[config.mk]
export PLATFORM = asap7
export DESIGN_NAME = display_encoder
export DESIGN_NICKNAME = d
export VERILOG_FILES = /design/src/rtl/display_encoder.sv
export SDC_FILE = /design/constraint.sdc
export NUM_CORES = 1
export LEC_CHECK = 0
export BUFFER_PORTS_ARGS = -buffer_cell BUFx2_ASAP7_75t_R
export CORE_MARGIN = 2
export CORE_UTILIZATION = 51
export CORNER = TC
export DETAILED_ROUTE_END_ITERATION = 6
export GPL_ROUTABILITY_DRIVEN = 0
export PLACE_DENSITY = 0.76
export SLEW_MARGIN = 20
export SYNTH_ARGS = -nofsm -noshare
export SYNTH_HDL_FRONTEND = slang
export SYNTH_SLANG_ARGS = --single-unit
[constraint.sdc]
# times in ps, capacitances in fF
create_clock -name clk -period 220 [get_ports clk]
set_clock_uncertainty 5 [all_clocks]
set_input_delay 44 -clock clk [delete_from_list [all_inputs] [get_ports clk]]
set_output_delay 44 -clock clk [all_outputs]
set_load 0.5 [all_outputs]
[src/rtl/display_encoder.sv]
// Registered 4-bit substitution encoder driving two active-low seven-segment displays.
// The loaded word is mapped through a fixed table and shown in decimal (tens on dse, units on dsd).
module display_encoder (
   input  logic       clk,
   input  logic       reset,
   input  logic       a,
   input  logic       b,
   input  logic       c,
   input  logic       d,
   input  logic       ready,
   output logic [6:0] dse,
   output logic [6:0] dsd
);

   localparam logic [6:0] SEG_BLANK = 7'b1111111;

   // Fixed substitution table (a bijection on 0..15)
   function automatic logic [3:0] substitute(input logic [3:0] n);
      logic [3:0] code;
      case (n)
         4'd0:    code = 4'd10;
         4'd1:    code = 4'd3;
         4'd2:    code = 4'd9;
         4'd3:    code = 4'd0;
         4'd4:    code = 4'd8;
         4'd5:    code = 4'd15;
         4'd6:    code = 4'd2;
         4'd7:    code = 4'd13;
         4'd8:    code = 4'd14;
         4'd9:    code = 4'd12;
         4'd10:   code = 4'd11;
         4'd11:   code = 4'd4;
         4'd12:   code = 4'd7;
         4'd13:   code = 4'd1;
         4'd14:   code = 4'd6;
         4'd15:   code = 4'd5;
         default: code = 4'd0;
      endcase
      return code;
   endfunction

   // Decimal digit to active-low segments, bit order g f e d c b a
   function automatic logic [6:0] seg7(input logic [3:0] digit);
      logic [6:0] seg;
      case (digit)
         4'd0:    seg = 7'b1000000;
         4'd1:    seg = 7'b1111001;
         4'd2:    seg = 7'b0100100;
         4'd3:    seg = 7'b0110000;
         4'd4:    seg = 7'b0011001;
         4'd5:    seg = 7'b0010010;
         4'd6:    seg = 7'b0000010;
         4'd7:    seg = 7'b1111000;
         4'd8:    seg = 7'b0000000;
         4'd9:    seg = 7'b0010000;
         default: seg = SEG_BLANK;
      endcase
      return seg;
   endfunction

   logic [3:0] word_s;
   logic [3:0] code_s;
   logic [3:0] tens_s;
   logic [3:0] units_s;
   logic       valid_q, valid_d;
   logic [6:0] dse_q, dse_d;
   logic [6:0] dsd_q, dsd_d;

   // Encode the current input word and choose the next display contents
   always_comb begin
      word_s  = {a, b, c, d};
      code_s  = substitute(word_s);
      tens_s  = 4'd0;
      units_s = code_s;
      valid_d = valid_q;
      dse_d   = dse_q;
      dsd_d   = dsd_q;
      if (code_s >= 4'd10) begin
         tens_s  = 4'd1;
         units_s = code_s - 4'd10;
      end else begin
         tens_s  = 4'd0;
         units_s = code_s;
      end
      if (ready) begin
         valid_d = 1'b1;
         dse_d   = seg7(tens_s);
         dsd_d   = seg7(units_s);
      end else if (!valid_q) begin
         // nothing loaded since reset: keep both displays dark
         dse_d   = SEG_BLANK;
         dsd_d   = SEG_BLANK;
      end else begin
         dse_d   = dse_q;
         dsd_d   = dsd_q;
      end
   end

   // Display registers with synchronous reset to blank
   always_ff @(posedge clk) begin
      if (reset) begin
         valid_q <= 1'b0;
         dse_q   <= SEG_BLANK;
         dsd_q   <= SEG_BLANK;
      end else begin
         valid_q <= valid_d;
         dse_q   <= dse_d;
         dsd_q   <= dsd_d;
      end
   end

   assign dse = dse_q;
   assign dsd = dsd_q;

endmodule

---- Word-level counts from Yosys, hierarchy flattened ----
Memories as Yosys holds them, arrays and structs flattened.
Cells that the tools add are included.
word-level totals
  register bits ........................... 15
  ROM bits ................................ 288
  input bits .............................. 7
  word-level logic and storage cells ...... 14
  memories ................................ 3
memories
  name              depth  width  read ports  clocked after Yosys merged registers in  write ports  line  text
  (name not given)  16     7      1           0                                        0            45    case (digit)
  (name not given)  16     7      1           0                                        0            45
  (name not given)  16     4      1           0                                        0            20    case (n)
cells by class
  add/sub/neg operators ................... 1
  order comparisons ....................... 1
  equal/unequal tests ..................... 1
  multiplexer cells ....................... 5
operators by type and width
  kind                                           number
  2-to-1 mux 7 bit                               3
  >= comparator 4 bit (second input constant)    1
  2-to-1 mux 4 bit                               1
  subtractor 4 bit (second input constant)       1
  inequality test 2 bit (second input constant)  1
  2-to-1 mux 1 bit                               1

---- Longest topological paths before layout ----
Gate-level depths: netlist (run 1).
An unclocked memory read counts as a cell.
  depth after elaboration ................. 5
  gate-level depth with buffers ........... 5
  depth with buffers taken out ............ 4

---- Worst setup path before layout (run 1) ----
No wires, ideal clock.
  kind .................................... reg2reg
  start point ............................. reg valid_q
  end point ............................... reg dsd_q[6] (netlist: dsd[6])
  library setup time ...................... 7.1 ps
  arrival ................................. 159.1 ps
  data required time ...................... 207.9 ps
  slack ................................... 48.8 ps
  cell stages (with the launch flop) ...... 4
  period minus slack after synthesis ...... 171.2 ps
  cell sequence ........................... DFFHQNx1 OR2x2 AND5x1 OR4x2
between the ends
  cells in the longest elaborated chain, start to end .. 1
ends and longest elaborated chain
  element                                 line  text
  start: declaration                      65    logic valid_q, valid_d;
  start signal: assignment                106   valid_q <= valid_d;
  inequality test 2 bit (no source line)  -
  end signal: assignment                  108   dsd_q <= dsd_d;
  end: declaration                        67    logic [6:0] dsd_q, dsd_d;
Every way passes these cells.
A chain may end at the register's enable or synchronous reset.

==> results.sh, run 1 <==
export IMPL_worst_slew_pin_slew_ps=44.89
export IMPL_max_slew_margin_pct=85.97
export IMPL_grt_pass1_vias=685
export IMPL_clk_path_buf_depth=2
export IMPL_power_density_nw_per_um2=11110
export IMPL_grt_pass1_wl_um=305
export IMPL_route_detailed_drc=0
export IMPL_p_leak_uw=0.008599
export IMPL_combPwrFrac_pct=25.8
export IMPL_synthesis_nets=92
export IMPL_dieWidth_um=8.297
export IMPL_fmax_ghz=5.223
export IMPL_final_max_slew_viol_count=0
export IMPL_end_kind="output port"
export IMPL_syn2layout_area_growth_pct=17.02
export IMPL_grt_ovfl_total=0
export IMPL_wl_m2_um=64
export IMPL_layout_nets=107
export IMPL_ys_types=28
export IMPL_cts_tree="built"
export IMPL_m3_length_um=88
export IMPL_grt_usage_pct=3.467
export IMPL_dr_pass1_iters=2
export IMPL_p_sw_share_pct=28.90
export IMPL_post_route_min_period_ps=191.5
export IMPL_grt_use_m2_pct=6.338
export IMPL_power_frac_clock_pct=25.5
export IMPL_core_um2=17.06
export IMPL_cts_root_buf="BUFx2"
export IMPL_fp_row_count=15
export IMPL_hpwl_um=152.4
export IMPL_final_common_cell="BUFx2"
export IMPL_cts_clk_slew_worst_paths_ps=17
export IMPL_htreeDepth=1
export IMPL_diodes=0
export IMPL_ir_drop_mv=3.041
export IMPL_criticalPathCategory="flop to output port"
export IMPL_dpl_cell_area_um2=10.80
export IMPL_cp_data_arrival_time_ps=142
export IMPL_worst_path_max_fanout=4
export IMPL_dieArea_um2=68.84
export IMPL_setup_tns_final_ps=0
export IMPL_wl_m4_um=13
export IMPL_ctsResizeCount=0
export IMPL_ant_nets=0
export IMPL_cts_buffers_inserted=3
export IMPL_top_usage_layer="M3"
export IMPL_p_sw_uw=35.38
export IMPL_outcome="finished clean"
export IMPL_finalCritPeriodShare_pct=87.04
export IMPL_ys_warn_count=1
export IMPL_m3_usage_pct=7.208
export IMPL_final_core_util_pct=64.62
export IMPL_rsz0062_at_grt="false"
export IMPL_hold_buffers=0
export IMPL_numPortBuffers=19
export IMPL_start_kind="flop"
export IMPL_maxCapViolCount=0
export IMPL_p_seq_share_pct=48.7
export IMPL_worstPathRequired_ps=171
export IMPL_start_util_pct=55.21
export IMPL_syn_avg_cell_area_um2=0.1108
export IMPL_drt_vias_per_instance=5.547
export IMPL_final_area_um2=11.02
export IMPL_cts_sinks=10
export IMPL_drtIter0Drc=24
export IMPL_netlist_area_um2=9.419
export IMPL_vias=710
export IMPL_syn_inst=85
export IMPL_wl_per_cell_um=1.414
export IMPL_layout_common_cells="BUFx2, INVx1, DFFHQNx1"
export IMPL_io_pins=21
export IMPL_ys_ff_latch=10
export IMPL_p_int_uw=87.03
export IMPL_use_m4_pct=1.260
export IMPL_drive_gt1_share_pct=38.78
export IMPL_timing_hold_worst_class="primary input to flop"
export IMPL_clk_latency_ps=38
export IMPL_finalWirelength_um=181
export IMPL_setup_violations=0
export IMPL_die_height_um=8.297
export IMPL_ys_seq_area_share_pct=30.96
export IMPL_grt_max_degree=11
export IMPL_finalHoldViolations=0
export IMPL_cts_setup_buffers=0
-- worst max-delay path, cell delays in order (launching register included) --
cell and delay, ps:
DFFHQNx1 58, INVx1 22, BUFx2 23
-- logic make-up (layout without fill, tap and decap cells) --
group,after synthesis,after routing,synth area share [%]
buffers and inverters,29,42,19.81
AO/OA/AOI/OAI,18,18,21.05
adder cells (fa/ha/maj),1,1,1.393
AND/OR/NAND/NOR,25,25,24.46
XOR/XNOR,1,1,1.858
other,1,1,0.4644
flip-flops,10,10,30.96
-- flip-flops by register name (all words and copies together), names as in the netlist --
name     flops
dse          2
valid_q      1
dsd          7
-- worst paths after layout --
kind	from	to	slack, ps	cells after the start
setup reg to reg	valid_q	dsd[6]	39	3
setup / recovery	dse[4]	dse[0]	29	2
hold reg to reg	dse[2]	dse[2]	47	1
hold / removal	reset	dse[4]	27	2
-- per-layer routing --
metal,share of wire (%),up-vias
M4,7.2,16
M5,8.3,0
M1,-,298
M7,0,-
M3,49,47
M6,0,0
M2,35,349
-- through the flow --
stage	hold slack (ps)	setup WS, ps	cells	total power [uW]
CTS	27.01	27.29	128	122.7
detailed placement	46.81	20.36	125	93.31
global placement	46.40	23.25	125	93.08
finish	27.04	28.52	128	122.4
floorplan	45.15	48.77	85	87.32
global route	26.34	22.36	128	125.7
-- power groups by stage --
stage / logic [uW] / clock network (uW) / registers [uW]
after floorplan: 26.2 / 0 / 61.1
after global placement: 31.7 / 0 / 61.4
after detailed placement: 31.9 / 0 / 61.4
after CTS: 32.0 / 31.0 / 59.7
after global routing: 33.6 / 32.3 / 59.9
final: 31.6 / 31.2 / 59.7
-- Yosys cell counts --
cell type	instances	area share [%]
INVx1	16	7.4
DFFHQNx1	10	31
BUFx2	6	4.6
OR3x1	6	5.6
NAND2x1	5	4.6
OA21x2	5	5.4
AO21x1	4	3.7
AND2x2	3	2.8
AND3x1	3	2.8
BUFx6f	3	4.6
AND4x1	2	2.2
AO32x1	2	2.5
AOI22x1	2	3.1
INVx3	2	1.5
OAI21x1	2	2.5
OR4x1	2	2.2
AND5x1	1	1.2
AO21x2	1	1.1
AO221x1	1	1.5
AOI21x1	1	1.2
BUFx3	1	0.93
INVx2	1	0.62
MAJx2	1	1.4
NOR2x1	1	0.93
OR2x2	1	0.93
OR4x2	1	1.2
TIEHIx1	1	0.46
XOR2x1	1	1.9
-- final cells by class --
| class | count | area, um^2 |
|---|---|---|
| Sequential cell | 10 | 2.916 |
| Timing Repair Buffer | 20 | 1.473 |
| Multi-Input combinational cell | 45 | 4.593 |
| Inverter | 19 | 0.9040 |
| Tie cell | 1 | 0.04374 |
| Tap cell | 30 | 0.8748 |
| Fill cell | 109 | 6.036 |
| Clock buffer | 3 | 0.2187 |
(Power assumes the default switching activity.)
==> run 2: changes to the inputs <==
==> constraint.sdc (replaced) <==
# times in ps, capacitances in fF
create_clock -name clk -period 220 [get_ports clk]
set_clock_uncertainty 5 [all_clocks]
set_input_delay 22 -clock clk [delete_from_list [all_inputs] [get_ports clk]]
set_output_delay 22 -clock clk [all_outputs]
set_load 0.5 [all_outputs]
==> run 2 against run 1 <==
Against the previous run:
- clock-buffer cell count increased by 1
- routed wire length increased by 1.1%
- core utilization increased by 0.17 points
- hold slack got worse by 24 ps
- fmax increased by 5.8%
- non-clock buffer count decreased by 1
- sequential power about the same
- total power increased by 7.8%
- critical endpoint is now dsd[6]
==> results.sh, run 2 (same netlist as run 1, synthesis figures left out) <==
export IMPL_cts_root_buf="BUFx2"
export IMPL_outcome="finished clean"
export IMPL_route_detailed_drc=0
export IMPL_numPortBuffers=19
export IMPL_r2r_cells=3
export IMPL_ant_nets=0
export IMPL_fp_row_count=15
export IMPL_maxCapViolCount=0
export IMPL_worstHoldPathCells=2
export IMPL_ir_drop_mv=3.032
export IMPL_hp_start="reset"
export IMPL_hold_buffers=0
export IMPL_cts_sinks=10
export IMPL_vias=706
export IMPL_ctsResizeCount=0
export IMPL_io_pins=21
export IMPL_clk_latency_ps=39
export IMPL_cts_buffers_inserted=3
export IMPL_drive_gt1_share_pct=38.78
export IMPL_worst_slew_pin_slew_ps=50.04
export IMPL_wl_per_cell_um=1.430
export IMPL_grt_max_degree=13
export IMPL_syn2layout_area_growth_pct=17.33
export IMPL_cp_data_arrival_time_ps=211
export IMPL_drt_vias_per_instance=5.516
export IMPL_r2r_start="valid_q"
export IMPL_dpl_cell_area_um2=10.72
export IMPL_clk_path_buf_depth=2
export IMPL_wl_m2_um=62
export IMPL_start_util_pct=55.21
export IMPL_dpl_cell_count=124
export IMPL_dieWidth_um=8.297
export IMPL_end_kind="flop"
export IMPL_cts_clk_slew_worst_paths_ps=19
export IMPL_drtIter0Drc=22
export IMPL_worstPathRequired_ps=251
export IMPL_grt_usage_pct=3.510
export IMPL_dieArea_um2=68.84
export IMPL_final_area_um2=11.05
export IMPL_cts_tree="built"
export IMPL_grt_pass1_wl_um=306
export IMPL_htreeDepth=1
export IMPL_m3_length_um=91
export IMPL_p_leak_uw=0.008633
export IMPL_max_slew_margin_pct=84.36
export IMPL_layout_common_cells="BUFx2, INVx1, DFFHQNx1"
export IMPL_diodes=0
export IMPL_finalCritPeriodShare_pct=82.24
export IMPL_hpwl_um=150
export IMPL_final_common_cell="BUFx2"
export IMPL_core_um2=17.06
export IMPL_criticalPathCategory="flop to flop"
export IMPL_setup_tns_final_ps=0
export IMPL_dr_pass1_iters=2
export IMPL_worst_path_max_fanout=4
export IMPL_fin_hold_ws_ps=3.455
export IMPL_cts_setup_buffers=0
export IMPL_fin_cells=128
export IMPL_layout_nets=106
export IMPL_post_route_min_period_ps=180.9
export IMPL_die_height_um=8.297
export IMPL_start_kind="flop"
export IMPL_power_density_nw_per_um2=11940
export IMPL_timing_hold_worst_class="primary input to flop"
export IMPL_setup_violations=0
export IMPL_worstSetupStartpoint="valid_q"
export IMPL_finalWirelength_um=183
export IMPL_rsz0062_at_grt="false"
export IMPL_finalHoldViolations=0
export IMPL_grt_ovfl_total=0
export IMPL_wl_m4_um=14
export IMPL_grt_pass1_vias=690
export IMPL_largest_reg_flops=7
export IMPL_final_max_slew_viol_count=0
export IMPL_fmax_ghz=5.527
run 2: cell types whose count changed in the layout (fill, tap and decap cells not counted):
| cell | before | now |
|---|---|---|
| BUFx3 | 1 | 0 |
| BUFx4f | 0 | 1 |
run 2: metrics by stage:
stage	util [%]	worst slack, ps	total power, uW
final	64.79	39.07	132.0
after CTS	64.79	39.24	132.4
after global placement	62.82	37.59	92.66
after detailed placement	62.82	34.86	92.83
after floorplan	-	48.77	87.32
after global routing	64.79	35.32	136.8
run 2: final cells by class:
| cell class | instances | area (um^2) |
|---|---|---|
| Clock buffer | 4 | 0.3353 |
| Fill cell | 110 | 6.007 |
| Inverter | 19 | 0.9040 |
| Multi-Input combinational cell | 45 | 4.593 |
| Sequential cell | 10 | 2.916 |
| Tap cell | 30 | 0.8748 |
| Tie cell | 1 | 0.04374 |
| Timing Repair Buffer | 19 | 1.385 |
run 2: worst paths after layout:
kind / slack (ps) / to
worst max-delay path: 39 / dsd[6]
worst min-delay path: 3 / dse[4]
worst max register to register: 39 / dsd[6]
worst min register to register: 46 / dse[2]
run 2: where the power goes:
group	total (uW)	switching, uW	internal (uW)
clock	41.2	19.0	22.2
combinational	31.3	16.0	15.3
sequential	59.5	2.29	57.2
run 2: critical path, cell delays in order, from the launching register on:
cell and delay, ps:
DFFHQNx1 65, OR2x2 37, AND5x1 27, OR4x2 43
run 2: per-layer routing:
| metal | vias up | GRT usage (%) | part of all wire [%] |
|---|---|---|---|
| M3 | 38 | 7.072 | 50 |
| M6 | 0 | 0 | 0 |
| M1 | 297 | - | - |
| M2 | 356 | 6.191 | 34 |
| M4 | 15 | 1.380 | 7.7 |
| M7 | - | 0 | 0 |
| M5 | 0 | 2.552 | 7.7 |
==> run 3: changes to the inputs <==
Settings changed: ABC_AREA set to 1, CORE_ASPECT_RATIO set to 1.2, CORE_UTILIZATION 51 to 48, PLACE_DENSITY 0.76 to 0.73.
Clock period 220 ps to 150 ps, I/O delays scaled along.
==> run 3 against run 2 <==
Against the previous run:
- the flow now finishes with violations (setup timing)
- routed wire length rose by 20%
- via count grew 26%
- worst setup slack worse by 70 ps
- sequential cell count unchanged
- clock power rose by 9.0%
- global-route usage is 0.26 points higher
- register-to-register slack got worse by 43 ps
- first-iteration DRC count is 86% lower
- cell count rose by 41%
- critical path depth increased by 8
- final area rose by 53%
- combinational power increased to 3.7 times the previous value
- critical path type is now primary input to flop
- critical endpoint is now dsd[5]
- highest routed layer unchanged
==> results.sh, run 3 <==
export IMPL_netlist_area_um2=11.82
export IMPL_ys_ff_latch=10
export IMPL_rsz0062_at_grt="true"
export IMPL_ys_seq_area_share_pct=24.66
export IMPL_drt_vias_per_instance=4.912
export IMPL_cp_data_arrival_time_ps=202
export IMPL_synth_area_top_cells="DFFHQNx1, OAI21x1, NAND2x1"
export IMPL_synth_common_cells="INVx1, NAND2x1, OAI21x1, DFFHQNx1, AOI21x1"
export IMPL_timing_hold_worst_class="primary input to flop"
export IMPL_cpPeakStageDelay_ps=43
export IMPL_worst_path_max_fanout=4
export IMPL_timing_critical_path_cells="BUFx12f > INVx5 > OAI21x1 > XOR2x2 > NOR2x2 > INVx4 > AOI21x1 > INVx2 > AO21x1 > AOI21x1 > OAI21x1"
export IMPL_worst_slew_pin_slew_ps=43.64
export IMPL_grt_pass1_vias=916
export IMPL_hpwl_um=194.8
export IMPL_grt_max_degree=11
export IMPL_ant_nets=0
export IMPL_drtIter0Drc=3
export IMPL_grt_usage_pct=3.765
export IMPL_ys_types=24
export IMPL_start_util_pct=52.05
export IMPL_dieWidth_um=8.530
export IMPL_setup_ws_ps=-30.92
export IMPL_dieArea_um2=80.49
export IMPL_drive_gt1_share_pct=48.95
export IMPL_place_ws_ps=-102.8
export IMPL_final_area_um2=16.85
export IMPL_outcome="complete, but fails checks"
export IMPL_cts_tree="built"
export IMPL_power_density_nw_per_um2=14960
export IMPL_wl_per_cell_um=1.210
export IMPL_dpl_cell_area_um2=15.19
export IMPL_layout_common_cells="BUFx3, OAI21x1, NAND2x1"
export IMPL_cts_buffers_inserted=3
export IMPL_finalCritPeriodShare_pct=120.6
export IMPL_violations="setup timing"
export IMPL_end_kind="flop"
export IMPL_cts_clk_slew_worst_paths_ps=18
export IMPL_syn_avg_cell_area_um2=0.1095
export IMPL_setup_violations=12
export IMPL_htreeDepth=1
export IMPL_ys_warn_count=1
export IMPL_start_kind="primary input"
export IMPL_post_route_min_period_ps=180.9
export IMPL_grt_ovfl_total=0
export IMPL_path_buf_inv=4
export IMPL_synth_most_common_cell="INVx1"
export IMPL_maxCapViolCount=0
export IMPL_yosysTopAreaCell="DFFHQNx1"
export IMPL_synthesis_nets=115
export IMPL_vias=889
export IMPL_critPathTopFamily="compound AO/OA/AOI/OAI gates"
export IMPL_route_detailed_drc=0
export IMPL_fmax_ghz=5.527
export IMPL_core_um2=22.72
export IMPL_finalHoldViolations=0
export IMPL_ys_flop_type="DFFHQNx1"
export IMPL_synth_top_area_share_pct=24.66
export IMPL_p_leak_uw=0.01478
export IMPL_clk_latency_ps=38
export IMPL_syn_inst=108
export IMPL_io_pins=21
export IMPL_diodes=0
export IMPL_criticalPathCategory="primary input to flop"
export IMPL_largest_reg_flops=7
export IMPL_numPortBuffers=19
export IMPL_clk_path_buf_depth=2
export IMPL_syn2layout_area_growth_pct=42.54
export IMPL_dr_pass1_iters=2
export IMPL_worstPathRequired_ps=171
export IMPL_cts_root_buf="BUFx2"
export IMPL_ir_drop_mv=6.287
export IMPL_layout_nets=152
export IMPL_fp_row_count=19
export IMPL_final_max_slew_viol_count=0
export IMPL_max_slew_margin_pct=86.36
export IMPL_synth_async_sr_flop_share_pct=0
export IMPL_final_common_cell="BUFx3"
export IMPL_grt_pass1_wl_um=384
export IMPL_finalWirelength_um=219
export IMPL_fin_hold_ws_ps=7.166
export IMPL_die_height_um=9.436
export IMPL_slowest_stage="XOR2x2"
export IMPL_cts_sinks=10
-- run 3: cell count changes after synthesis, moves of 2 or more --
cell,delta
OR4x1,-2
OAI21x1,+11
OR3x1,-6
INVx2,+5
XNOR2x2,+2
OA21x2,-4
NAND2x1,+8
AO21x1,+3
NOR2x1,+6
AND3x1,-2
AOI21x1,+7
-- run 3: path summary, 6_finish.rpt --
path,startpoint,end,slack [ps],cells after the start
setup reg to reg,valid_q,dse[4],-4,3
hold reg to reg,dse[2],dse[2],61,2
setup / recovery,d,dsd[5],-31,11
hold / removal,ready,valid_q,7,2
-- run 3: cell type report --
| class | instances | area (um^2) |
|---|---|---|
| repair buffers | 41 | 4.243 |
| flip-flops and latches | 10 | 2.916 |
| fillers | 135 | 5.861 |
| well taps | 38 | 1.108 |
| inverters | 23 | 1.327 |
| multi-input cells | 65 | 6.998 |
| tie cells | 1 | 0.04374 |
| clock buffers | 3 | 0.2187 |
-- run 3: metal layers --
| layer | track usage (%) | vias up | wire (um) |
|---|---|---|---|
| M5 | 2.198 | 0 | 11 |
| M7 | 0 | - | 0 |
| M1 | - | 403 | - |
| M3 | 8.712 | 27 | 127 |
| M2 | 5.934 | 444 | 66 |
| M4 | 1.211 | 15 | 13 |
| M6 | 0 | 0 | 0 |
-- run 3: cells by family (layout without fill, tap and decap cells) --
kind of cell	Yosys count	count (layout)	share of synthesized area, %
compound gates	34	34	31.69
xor+xnor	3	3	4.069
buf+inv	32	67	17.26
flops	10	10	24.66
other cells	1	1	0.3699
simple gates	28	28	21.95
-- run 3: stage by stage --
step / power, uW / std cells / TNS [ps] / utilization [%]
after floorplan: 172.3 / 108 / -489.6 / -
after global placement: 196.4 / 173 / -700.1 / 66.88
after detailed placement: 197.5 / 173 / -717.6 / 66.88
after CTS: 251.4 / 179 / -164.4 / 73.23
after global routing: 261.9 / 181 / -251.7 / 74.20
final: 252.1 / 181 / -169.7 / 74.20
-- run 3: timing repair --
| item | CTS | global route |
|---|---|---|
| endpoints found under the setup margin | 14 | 17 |
| endpoints found under the hold margin | 2 | 0 |
| resized for setup | 28 | 3 |
| setup buffers | 2 | 2 |
| pin swaps | 20 | 3 |
| hold buffers | 1 | 0 |
| cloned | 0 | 0 |
-- run 3: power by group --
group / switching (uW) / internal (uW) / leakage (uW)
registers: 3.58 / 86.6 / 0.00222
logic: 57.4 / 59.6 / 0.0124
clock network: 24.3 / 20.6 / 0.000205
